<file path="config.mk">
export PLATFORM = asap7
export DESIGN_NAME = enigma_step_controller
export DESIGN_NICKNAME = d
export VERILOG_FILES = /design/src/rtl/enigma_pkg.sv /design/src/rtl/enigma_step_controller_step_timer.sv /design/src/rtl/enigma_step_controller.sv
export SDC_FILE = /design/constraint.sdc
export NUM_CORES = 1
export LEC_CHECK = 0
export ABC_AREA = 1
export BUFFER_PORTS_ARGS = -buffer_cell BUFx2_ASAP7_75t_R
export CELL_PAD_IN_SITES_DETAIL_PLACEMENT = 1
export CELL_PAD_IN_SITES_GLOBAL_PLACEMENT = 1
export CORE_ASPECT_RATIO = 1.75
export CORE_MARGIN = 1
export CORE_UTILIZATION = 42
export CORNER = WC
export DETAILED_ROUTE_END_ITERATION = 7
export PLACE_DENSITY_LB_ADDON = 0.1
export SETUP_SLACK_MARGIN = 5.0
export SLEW_MARGIN = 10
export SYNTH_ARGS = -nofsm -noshare
export SYNTH_HDL_FRONTEND = slang
export SYNTH_SLANG_ARGS = --single-unit
export TNS_END_PERCENT = 20
</file>
<file path="constraint.sdc">
# times in ps, capacitances in fF
create_clock -name clock -period 890 [get_ports clock]
set_input_delay 89 -clock clock [delete_from_list [all_inputs] [get_ports clock]]
set_output_delay 89 -clock clock [all_outputs]
set_load 1 [all_outputs]
</file>
<file path="src/rtl/enigma_pkg.sv">
// Shared types and constants for the Enigma stepping/cipher sequencer.
package enigma_pkg;

  localparam int LETTER_W       = 5;
  localparam int NUM_LETTERS    = 26;
  localparam int ROTOR_TYPE_W   = 3;
  localparam int MAX_ROTOR_TYPE = 4;
  localparam int TIMER_W        = 4;

  typedef enum logic [2:0] {
    ST_IDLE,
    ST_LOAD,
    ST_STEP,
    ST_SETTLE,
    ST_ENC,
    ST_WAIT_ENC,
    ST_OUT
  } step_state_t;

  function automatic logic letter_ok(input logic [LETTER_W-1:0] letter);
    return letter <= LETTER_W'(NUM_LETTERS - 1);
  endfunction

  function automatic logic type_ok(input logic [ROTOR_TYPE_W-1:0] rtype);
    return rtype <= ROTOR_TYPE_W'(MAX_ROTOR_TYPE);
  endfunction

endpackage

</file>
<file path="src/rtl/enigma_step_controller_step_timer.sv">
// step_timer: loadable down-counter with a terminal-count flag.
// The counter holds at zero until reloaded.
module step_timer #(
  parameter int W = 4
) (
  input  logic         clock,
  input  logic         reset_n,
  input  logic         load,
  input  logic [W-1:0] load_val,
  output logic         zero
);

  logic [W-1:0] count;

  // Reload on request, otherwise count down and stop at zero.
  always_ff @(posedge clock) begin
    if (!reset_n) begin
      count <= '0;
    end else if (load) begin
      count <= load_val;
    end else if (count != '0) begin
      count <= count - W'(1);
    end
  end

  // Terminal count.
  always_comb begin
    zero = (count == '0);
  end

endmodule

</file>
<file path="src/rtl/enigma_step_controller.sv">
// enigma_step_controller: sequences settings loads and keystrokes into the
// rotor stepping datapath and the cipher path.
// Optional feature macro: ENIGMA_STEP_COUNT_EN adds a saturating key_count.
//
// state     | meaning
// ----------+------------------------------------------------------------
// IDLE      | ready for settings (priority) or a keystroke
// LOAD      | one-cycle rotor_load pulse with the latched settings
// STEP      | rotate held high for ROTATE_HOLD cycles
// SETTLE    | rotate low for SETTLE_CYCLES while knock carries propagate
// ENC       | one-cycle enc_start
// WAIT_ENC  | wait for enc_done, capture ciphertext
// OUT       | present out_char until out_ready
module enigma_step_controller
  import enigma_pkg::*;
#(
  parameter int ROTATE_HOLD   = 2,
  parameter int SETTLE_CYCLES = 3
) (
  input  logic                    clock,
  input  logic                    reset_n,
  input  logic                    settings_valid,
  output logic                    settings_ready,
  input  logic [ROTOR_TYPE_W-1:0] set_type_3,
  input  logic [ROTOR_TYPE_W-1:0] set_type_2,
  input  logic [ROTOR_TYPE_W-1:0] set_type_1,
  input  logic [LETTER_W-1:0]     set_start_3,
  input  logic [LETTER_W-1:0]     set_start_2,
  input  logic [LETTER_W-1:0]     set_start_1,
  input  logic                    key_valid,
  output logic                    key_ready,
  input  logic [LETTER_W-1:0]     key_code,
  output logic                    rotate,
  output logic                    rotor_load,
  output logic [ROTOR_TYPE_W-1:0] rotor_type_3,
  output logic [ROTOR_TYPE_W-1:0] rotor_type_2,
  output logic [ROTOR_TYPE_W-1:0] rotor_type_1,
  output logic [LETTER_W-1:0]     rotor_start_3,
  output logic [LETTER_W-1:0]     rotor_start_2,
  output logic [LETTER_W-1:0]     rotor_start_1,
  output logic                    enc_start,
  output logic [LETTER_W-1:0]     enc_key,
  input  logic                    enc_done,
  input  logic [LETTER_W-1:0]     enc_char,
  output logic                    out_valid,
  output logic [LETTER_W-1:0]     out_char,
  input  logic                    out_ready,
`ifdef ENIGMA_STEP_COUNT_EN
  output logic [15:0]             key_count,
`endif
  output logic                    bad_key,
  output logic                    cfg_error
);

  localparam logic [TIMER_W-1:0] HOLD_LD   = TIMER_W'(ROTATE_HOLD - 1);
  localparam logic [TIMER_W-1:0] SETTLE_LD = TIMER_W'(SETTLE_CYCLES - 1);

  step_state_t          state, state_next;
  logic                 after_load;
  logic                 timer_load;
  logic [TIMER_W-1:0]   timer_val;
  logic                 timer_zero;
  logic                 settings_acc;
  logic                 settings_legal;
  logic                 key_acc;

  step_timer #(.W(TIMER_W)) u_timer (
    .clock    (clock),
    .reset_n  (reset_n),
    .load     (timer_load),
    .load_val (timer_val),
    .zero     (timer_zero)
  );

  // Handshake decode and settings legality.
  always_comb begin
    settings_acc   = (state == ST_IDLE) && settings_valid;
    key_acc        = (state == ST_IDLE) && !settings_valid && key_valid;
    settings_legal = type_ok(set_type_3) && type_ok(set_type_2) && type_ok(set_type_1) &&
                     letter_ok(set_start_3) && letter_ok(set_start_2) && letter_ok(set_start_1);
  end

  // State register.
  always_ff @(posedge clock) begin
    if (!reset_n) begin
      state <= ST_IDLE;
    end else begin
      state <= state_next;
    end
  end

  // Next-state logic and timer reload on every state entry.
  always_comb begin
    state_next = state;
    case (state)
      ST_IDLE: begin
        if (settings_acc) begin
          if (settings_legal) state_next = ST_LOAD;
        end else if (key_acc && letter_ok(key_code)) begin
          state_next = ST_STEP;
        end
      end
      ST_LOAD:     state_next = ST_SETTLE;
      ST_STEP:     if (timer_zero) state_next = ST_SETTLE;
      ST_SETTLE:   if (timer_zero) state_next = after_load ? ST_IDLE : ST_ENC;
      ST_ENC:      state_next = ST_WAIT_ENC;
      ST_WAIT_ENC: if (enc_done) state_next = ST_OUT;
      ST_OUT:      if (out_ready) state_next = ST_IDLE;
      default:     state_next = ST_IDLE;
    endcase
    timer_load = (state_next != state);
    case (state_next)
      ST_STEP:   timer_val = HOLD_LD;
      ST_SETTLE: timer_val = SETTLE_LD;
      default:   timer_val = '0;
    endcase
  end

  // Moore outputs decoded from state.
  always_comb begin
    settings_ready = (state == ST_IDLE);
    key_ready      = (state == ST_IDLE) && !settings_valid;
    rotor_load     = (state == ST_LOAD);
    rotate         = (state == ST_STEP);
    enc_start      = (state == ST_ENC);
    out_valid      = (state == ST_OUT);
  end

  // Registered configuration, key/ciphertext capture and error flags.
  always_ff @(posedge clock) begin
    if (!reset_n) begin
      rotor_type_3  <= '0;
      rotor_type_2  <= '0;
      rotor_type_1  <= '0;
      rotor_start_3 <= '0;
      rotor_start_2 <= '0;
      rotor_start_1 <= '0;
      enc_key       <= '0;
      out_char      <= '0;
      cfg_error     <= 1'b0;
      bad_key       <= 1'b0;
      after_load    <= 1'b0;
    end else begin
      bad_key <= 1'b0;
      if (settings_acc) begin
        if (settings_legal) begin
          rotor_type_3  <= set_type_3;
          rotor_type_2  <= set_type_2;
          rotor_type_1  <= set_type_1;
          rotor_start_3 <= set_start_3;
          rotor_start_2 <= set_start_2;
          rotor_start_1 <= set_start_1;
          cfg_error     <= 1'b0;
          after_load    <= 1'b1;
        end else begin
          cfg_error <= 1'b1;
        end
      end
      if (key_acc) begin
        if (letter_ok(key_code)) begin
          enc_key    <= key_code;
          after_load <= 1'b0;
        end else begin
          bad_key <= 1'b1;
        end
      end
      if ((state == ST_WAIT_ENC) && enc_done) begin
        out_char <= enc_char;
      end
    end
  end

`ifdef ENIGMA_STEP_COUNT_EN
  // Encryption launch counter, saturating, cleared by a new configuration.
  always_ff @(posedge clock) begin
    if (!reset_n) begin
      key_count <= '0;
    end else if (settings_acc && settings_legal) begin
      key_count <= '0;
    end else if ((state == ST_ENC) && (key_count != 16'hFFFF)) begin
      key_count <= key_count + 16'd1;
    end
  end
`endif

endmodule

</file>
<file path="asap7_excerpts/config.mk">
# Excerpt of asap7/config.mk
# A value set with ?= is a default, which the design's own settings replace.
export DONT_USE_CELLS          = *x1p*_ASAP7* *xp*_ASAP7*
export DONT_USE_CELLS          += SDF* ICG*
export MIN_ROUTING_LAYER       ?= M2
export MIN_CLK_ROUTING_LAYER   ?= M4
export MAX_ROUTING_LAYER       ?= M7
</file>
<file path="asap7_excerpts/tech.lef">
# Excerpt of asap7/lef/asap7_tech_1x_201209.lef
LAYER M2
  TYPE ROUTING ;
  DIRECTION HORIZONTAL ;
  WIDTH 0.018 ;
  PITCH 0.045 0.036 ;
END M2
LAYER M3
  TYPE ROUTING ;
  DIRECTION VERTICAL ;
  PITCH 0.036 ;
  WIDTH 0.018 ;
END M3
LAYER M4
  TYPE ROUTING ;
  DIRECTION HORIZONTAL ;
  PITCH 0.048 ;
  WIDTH 0.024 ;
END M4
LAYER M5
  TYPE ROUTING ;
  DIRECTION VERTICAL ;
  PITCH 0.048 ;
  WIDTH 0.024 ;
END M5
LAYER M6
  TYPE ROUTING ;
  DIRECTION HORIZONTAL ;
  PITCH 0.064 ;
  WIDTH 0.032 ;
END M6
LAYER M7
  TYPE ROUTING ;
  DIRECTION VERTICAL ;
  PITCH 0.064 ;
  WIDTH 0.032 ;
  TYPE ROUTING ;
  DIRECTION VERTICAL ;
END M7
# Excerpt of asap7/lef/asap7sc7p5t_28_R_1x_220121a.lef
SITE asap7sc7p5t
  CLASS CORE ;
  SIZE 0.054 BY 0.270 ;
END asap7sc7p5t
</file>
<file path="asap7_excerpts/setRC.tcl">
# Excerpt of asap7/setRC.tcl
# kohm/um and fF/um, for estimates until the routed wires are extracted.
set_layer_rc -layer M2 -resistance 4.62311E-02 -capacitance 1.84542E-01
set_layer_rc -layer M3 -resistance 3.63251E-02 -capacitance 1.53955E-01
set_layer_rc -layer M4 -resistance 2.03083E-02 -capacitance 1.89434E-01
set_layer_rc -layer M5 -resistance 1.93005E-02 -capacitance 1.71593E-01
set_layer_rc -layer M6 -resistance 1.18619E-02 -capacitance 1.76146E-01
set_layer_rc -layer M7 -resistance 1.25311E-02 -capacitance 1.47030E-01
set_wire_rc -signal -resistance 3.23151E-02 -capacitance 1.73323E-01
set_wire_rc -clock -resistance 5.13971E-02 -capacitance 1.44549E-01
</file>
<file path="asap7_excerpts/cells.lib">
/* Parts of the Liberty data used for synthesis and timing (excerpt, values as in the source). It
   holds, for a selection of cell families, the type with the most total area after synthesis. It
   also covers part of the worst setup path after layout. Some of that path's arcs have their delay
   table, in full. Further tables are examples, with their first few index points only. All files
   have the units and conditions of the first. Everything else is left out. */
/* asap7/lib/NLDM/asap7sc7p5t_INVBUF_RVT_SS_nldm_220122.lib.gz */
library (asap7sc7p5t_INVBUF_RVT_SS_nldm_211120) {
  delay_model : table_lookup;
  capacitive_load_unit (1,ff);
  leakage_power_unit : "1pW";
  time_unit : "1ps";
  voltage_unit : "1V";
  nom_temperature : 100;
  nom_voltage : 0.63;
  operating_conditions (PVT_0P63V_100C) {
    process : 1;
    temperature : 100;
    voltage : 0.63;
  }
  lu_table_template (delay_template_7x7_x1) {
    variable_1 : input_net_transition;
    variable_2 : total_output_net_capacitance;
  }
  cell (INVx1_ASAP7_75t_R) {
    area : 0.04374;
    leakage_power () {
      value : 707.158;
    }
    pin (Y) {
      direction : output;
      function : "!A";
    }
    pin (A) {
      direction : input;
      capacitance : 0.578766;
    }
  }
  cell (INVx2_ASAP7_75t_R) {
    area : 0.05832;
    pin (Y) {
      direction : output;
      function : "!A";
      timing () {
        related_pin : "A";
        timing_sense : negative_unate;
        timing_type : combinational;
        cell_rise (delay_template_7x7_x1) {
          index_1 ("5, 10, 20, 40, 80, 160, 320");
          index_2 ("1.44, 2.88, 5.76, 11.52, 23.04, 46.08, 92.16");
          values ( \
            "9.24584, 13.9292, 23.2217, 41.7422, 78.5059, 152.194, 299.513", \
            "10.9434, 15.7006, 24.985, 43.476, 80.2601, 153.899, 301.223", \
            "14.43, 19.3887, 28.6687, 47.0249, 83.9176, 157.628, 304.745", \
            "19.1038, 26.0429, 36.1645, 54.5015, 91.3986, 164.954, 312.827", \
            "25.2373, 34.8508, 49.1032, 69.9361, 106.631, 179.957, 326.987", \
            "33.0349, 46.119, 65.9546, 95.3076, 137.415, 210.504, 357.275", \
            "42.7588, 60.8245, 88.3944, 128.872, 187.182, 271.311, 419" \
          );
        }
      }
    }
    pin (A) {
      direction : input;
      capacitance : 1.10936;
    }
  }
}
/* asap7/lib/NLDM/asap7sc7p5t_OA_RVT_SS_nldm_211120.lib.gz */
library (asap7sc7p5t_OA_RVT_SS_nldm_211120) {
  power_lut_template (power_template_7x7_x1) {
    variable_1 : input_transition_time;
    variable_2 : total_output_net_capacitance;
  }
  cell (OA21x2_ASAP7_75t_R) {
    area : 0.10206;
    leakage_power () {
      value : 2495.68;
    }
    pin (Y) {
      direction : output;
      function : "(A1 * B) + (A2 * B)";
      internal_power () {
        related_pin : "B";
        when : "(!A1 * A2)";
        rise_power (power_template_7x7_x1) {
          index_1 ("5, 10, 20");
          index_2 ("1.44, 2.88, 5.76");
          values ( \
            "0.137654, 0.143701, 0.149335", \
            "0.135728, 0.141562, 0.147293", \
            "0.132475, 0.137758, 0.143481" \
          );
        }
      }
    }
    pin (A1) {
      direction : input;
      capacitance : 0.513005;
    }
    pin (A2) {
      direction : input;
      capacitance : 0.542924;
    }
    pin (B) {
      direction : input;
      capacitance : 0.531608;
    }
  }
}
/* asap7/lib/NLDM/asap7sc7p5t_SEQ_RVT_SS_nldm_220123.lib */
library (asap7sc7p5t_SEQ_RVT_SS_nldm_220123) {
  power_lut_template (passive_power_template_7x1) {
    variable_1 : input_transition_time;
  }
  cell (DFFHQNx1_ASAP7_75t_R) {
    area : 0.2916;
    leakage_power () {
      value : 3148.24;
    }
    pin (QN) {
      direction : output;
      function : "IQN";
    }
    pin (CLK) {
      direction : input;
      capacitance : 0.446638;
      internal_power () {
        when : "(!D * !QN)";
        fall_power (passive_power_template_7x1) {
          index_1 ("5, 10, 20");
          values ( \
            "0.451302, 0.449199, 0.445102" \
          );
        }
      }
    }
    pin (D) {
      direction : input;
      capacitance : 0.524726;
    }
    ff (IQN,IQNN) {
      clocked_on : "CLK";
      next_state : "!D";
    }
  }
}
/* asap7/lib/NLDM/asap7sc7p5t_SIMPLE_RVT_SS_nldm_211120.lib.gz */
library (asap7sc7p5t_SIMPLE_RVT_SS_nldm_211120) {
  lu_table_template (delay_template_7x7_x1) {
    variable_1 : input_net_transition;
    variable_2 : total_output_net_capacitance;
  }
  cell (NAND2x1_ASAP7_75t_R) {
    area : 0.08748;
    pin (Y) {
      direction : output;
      function : "(!A) + (!B)";
      timing () {
        related_pin : "B";
        timing_sense : negative_unate;
        timing_type : combinational;
        cell_rise (delay_template_7x7_x1) {
          index_1 ("5, 10, 20, 40, 80, 160, 320");
          index_2 ("0.72, 1.44, 2.88, 5.76, 11.52, 23.04, 46.08");
          values ( \
            "12.3744, 17.2705, 26.6898, 45.2205, 82.0822, 155.694, 302.851", \
            "13.9611, 18.9133, 28.3629, 46.9443, 83.8282, 157.491, 304.64", \
            "17.548, 22.3197, 31.8669, 50.5575, 87.4359, 161.049, 308.168", \
            "23.1055, 29.3877, 39.2225, 57.8283, 94.6082, 168.332, 315.63", \
            "30.7731, 39.3122, 52.6255, 72.7843, 109.539, 182.741, 330.503", \
            "41.2719, 53.0757, 71.5333, 99.1841, 140.36, 213.306, 360.3", \
            "56.4957, 71.9807, 96.7436, 134.789, 192.036, 275.345, 422.132" \
          );
        }
      }
    }
    pin (A) {
      direction : input;
      capacitance : 0.924899;
    }
    pin (B) {
      direction : input;
      capacitance : 0.924444;
    }
  }
}
</file>
; Use of the excerpt's cells after synthesis
[synth_cell_usage]
columns = lib_cell, n, total_area_um2
row1 = DFFHQNx1, 44, 12.830
row2 = OA21x2, 71, 7.246
row3 = INVx1, 51, 2.231
row4 = NAND2x1, 19, 1.662
row5 = INVx2, 4, 0.233
row6 = types not in the excerpt (25), 80, 8.865
row7 = total, 269, 33.067

; Worst setup path after layout, arc by arc
; Loads are pin plus wire capacitance. Wire resistance can move a delay away from a plain table lookup.
[layout_launch]
path_type = reg-to-reg
launch_clk_at_ps = 81.2
[layout_path_arcs]
columns = lib_cell, pins, edge_in_out, wire_delay_in_ps, input_slew_ps, fanout, load_cap_fF, cell_delay_ps
row1 = DFFHQNx1, CLK to QN, rise to fall, 0.0, 37.0, 7, 8.71, 136.2
row2 = NAND2x2, A to Y, fall to rise, 0.7, 114.0, 2, 3.05, 51.2
row3 = NOR2x2, B to Y, rise to fall, 0.2, 56.1, 3, 2.59, 28.4
row4 = NAND2x1, B to Y, fall to rise, 0.2, 27.7, 2, 2.05, 29.0
row5 = NOR2x1, B to Y, rise to fall, 0.3, 40.0, 2, 2.35, 30.8
row6 = INVx2, A to Y, fall to rise, 0.2, 34.2, 2, 2.99, 24.4
row7 = NOR2x2, B to Y, rise to fall, 0.2, 29.5, 27, 19.57, 62.3
row8 = INVx2, A to Y, fall to rise, 3.3, 116.0, 24, 17.25, 99.5
row9 = OA21x2, A2 to Y, rise to rise, 4.1, 148.2, 1, 0.62, 58.7
[layout_path_end]
t_arrival_ps = 611.1
required_time_ps = 953.2
path_slack_ps = 342.2

==> impl_results.md <==
- Status: completed
- CP startpoint kind: flip-flop
- Largest net degree at the start of global routing: 42
- Register area share after synthesis: 38.80%
- HP Class: input port to flip-flop
- Ys flop type: DFFHQNx1
- Final setup violation count: 0
- Clock buffer depth: 2
- Die W: roughly 8.7 um
- Starting Density: between 40 and 50%
- First-pass GRT wire length: 1.164 mm
- Antenna diodes: 0
- Post-synth top area cell: DFFHQNx1
- Worst EP arrival: 611 ps
- Share of cells above drive strength 1: ~51%
- Clk_skew: ~3.9 ps
- Mapped Cells: 269
- DIE HEIGHT: roughly 14 um
- Cts bufs inserted: 5
- Post-CTS Resized: 0
- Pleak: 537.1 nW
- FF-to-FF End: rotor_start_1[0]
- Worst hold start: set_start_2[0]
- Worst hold slack: about 38 ps
- Design area: 40.91 um^2
- Number of setup buffers added after CTS: 0
- Drt via density: 5.579
- Hold Path End: rotor_start_2[0]
- Post-DP Area: around 40 um^2
- CTS sink count: 44
- Pwr/cell area: about 4000 nW/um^2
- Mean Syn Cell Area: about 0.12 um^2
- Pre-CTS worst setup slack: 343.7 ps
- Most frequent cell after synthesis: OA21x2
- Port-buffer cells: between 80 and 90
- Synth warnings: 1
- Slew Viols, Final: 0
- Minimum clock period: 547.8 ps
- Post-synth design cell area: 33.07 um^2
- Max VDD drop: ~1.5 mV
- Core area: 77.11 um^2
- First-pass DRT Iterations: 4
- Synth async-reset ratio: 0%
- Dpl hpwl: around 560 um
- Nets: 384
- Drt wl/cell: between 1.5 and 2 um
- Filler cell count: approximately 620
- Setup slack after layout: between 300 and 400 ps
- Vias in the first global route: between 2,000 and 3,000
- R2R cell count: 8
- Synth-to-layout area growth: 23.72%
- Total GRT Usage: approximately 7.6%
- CP max FO: 27
- Placer Congestion: around 0.51
- Most frequent cells after synthesis: OA21x2, INVx1, DFFHQNx1
- Detail Route Antenna Nets: 0
- Clk slew on worst S/H paths: slightly below 40 ps
- Hold Path Depth: 2
- Row cnt: 43
- Reg2reg setup slack: around 340 ps
- Initial DRC count: 13
- Unrepaired setup endpoints after global routing: false
- Detailed Route WL: slightly below 700 um
- Clock Latency Late Sink: ~81 ps
- GRT overflow: 0
- Setup TNS: 0 ps
- Root Buffer: BUFx4
- R2R Path Start: state[0]
- H-tree depth: 2
- Routed via count: 2,399
- CP Capture Type: flip-flop
- Slew @ Worst Pin: between 200 and 250 ps
- Synthesized netlist net count: 309
- Final hold vios: 0
- Max-cap violations: 0
- Fin crit share: between 60% and 70%
- Ports: slightly above 80
- Critical path data required time: between 900 and 1000 ps
- Synth area leaders: DFFHQNx1, OA21x2, INVx1
- DRC errors left: 0
- Critical path class: flip-flop to flip-flop
- Cts hold-fix bufs: 0
- Synth top area share: 38.80%
- Yosys reg bits: 44
- Die area: approximately 120 um^2
- Max Clk Rate: 1825 MHz
- Slew HR: 29.07%
- CTS tree: done
- Count of unique library cells instantiated by Yosys: 30
[stage by stage]
stage | total power, mW | util [%] | cells
6_report | 0.1642 | 53.05 | 430
5_1_grt | 0.1715 | 53.05 | 430
4_1_cts | 0.1660 | 53.05 | 430
3_5_place_dp | 0.1435 | 52.20 | 423
3_3_place_gp | 0.1431 | 52.20 | 423
2_1_floorplan | 0.1315 | - | 269
[report_power, final]
| part | leakage [nW] | internal [mW] | total, mW | switching (mW) |
|---|---|---|---|---|
| Combinational | 412 | 0.0330 | 0.0778 | 0.0444 |
| Sequential | 114 | 0.0571 | 0.0627 | 0.00548 |
| Clock | 10.4 | 0.00874 | 0.0237 | 0.0150 |
| Total | 537 | 0.0988 | 0.164 | 0.0648 |
[final cells by class]
cell class,instances,area (um^2),share of cell area (%)
Timing Repair Buffer,81,5.905,14.43
Inverter,59,2.785,6.807
Sequential cell,44,12.83,31.36
Multi-Input combinational cell,153,16.23,39.66
Clock buffer,5,0.5103,1.247
Tap cell,86,2.508,6.130
Clock inverter,2,0.1458,0.3564
[cell families after synthesis]
logic type | share of synthesized area, %
DFF | 38.80
and+or+nand+nor | 18.74
AOI/OAI and AO/OA | 29.85
xor gates and xnor gates | 0.4850
buffers and inverters | 12.13
[registers in the layout, summed over array words and instances, names as in the netlist]
register and flops:
cfg_error 1, u_timer.count 4, enc_key 5, rotor_type_2 3
after_load 1, rotor_type_1 3, bad_key 1, rotor_start_1 5
out_char 5, rotor_start_3 5, state 3, rotor_type_3 3
rotor_start_2 5
[worst max-delay path, cell delays in order, from the launching register on]
cell	delay (ps)
DFFHQNx1	136
NAND2x2	51
NOR2x2	28
NAND2x1	29
NOR2x1	31
INVx2	24
NOR2x2	62
INVx2	100
OA21x2	59
[how the worst max path moves through the flow]
| stage | startpoint | to | slack, ps |
|---|---|---|---|
| floorplan | state[0] | u_timer.count[2] | 467 |
| CTS | state[0] | rotor_start_1[0] | 341 |
| detailed placement | state[0] | rotor_start_1[0] | 344 |
| finish | state[0] | rotor_start_1[0] | 342 |
| global placement | state[0] | rotor_type_2[2] | 347 |
| global route | state[0] | rotor_start_1[1] | 315 |
[metal layers]
layer  GRT usage [%]  wire (um)  share of wire (%)
M2             13.57        236                 34
M3             16.53        356                 51
M4             3.089         52                7.5
M5             4.010         46                6.6
M6                 0          0                  0
M7                 0          0                  0
[cells in the final DEF (no fill, tap or decap), types with 3 or more instances in the layout]
| cell type | synthesis | routed |
|---|---|---|
| AND3x1 | 3 | 3 |
| AOI21x1 | 6 | 6 |
| BUFx2 | 10 | 81 |
| BUFx4 | 0 | 5 |
| DFFHQNx1 | 44 | 44 |
| INVx1 | 51 | 51 |
| INVx2 | 4 | 4 |
| INVx3 | 2 | 4 |
| NAND2x1 | 19 | 19 |
| NAND3x1 | 5 | 5 |
| NOR2x1 | 19 | 19 |
| OA21x2 | 71 | 71 |
| OAI21x1 | 12 | 12 |
Power figures use the tool's default switching activity.
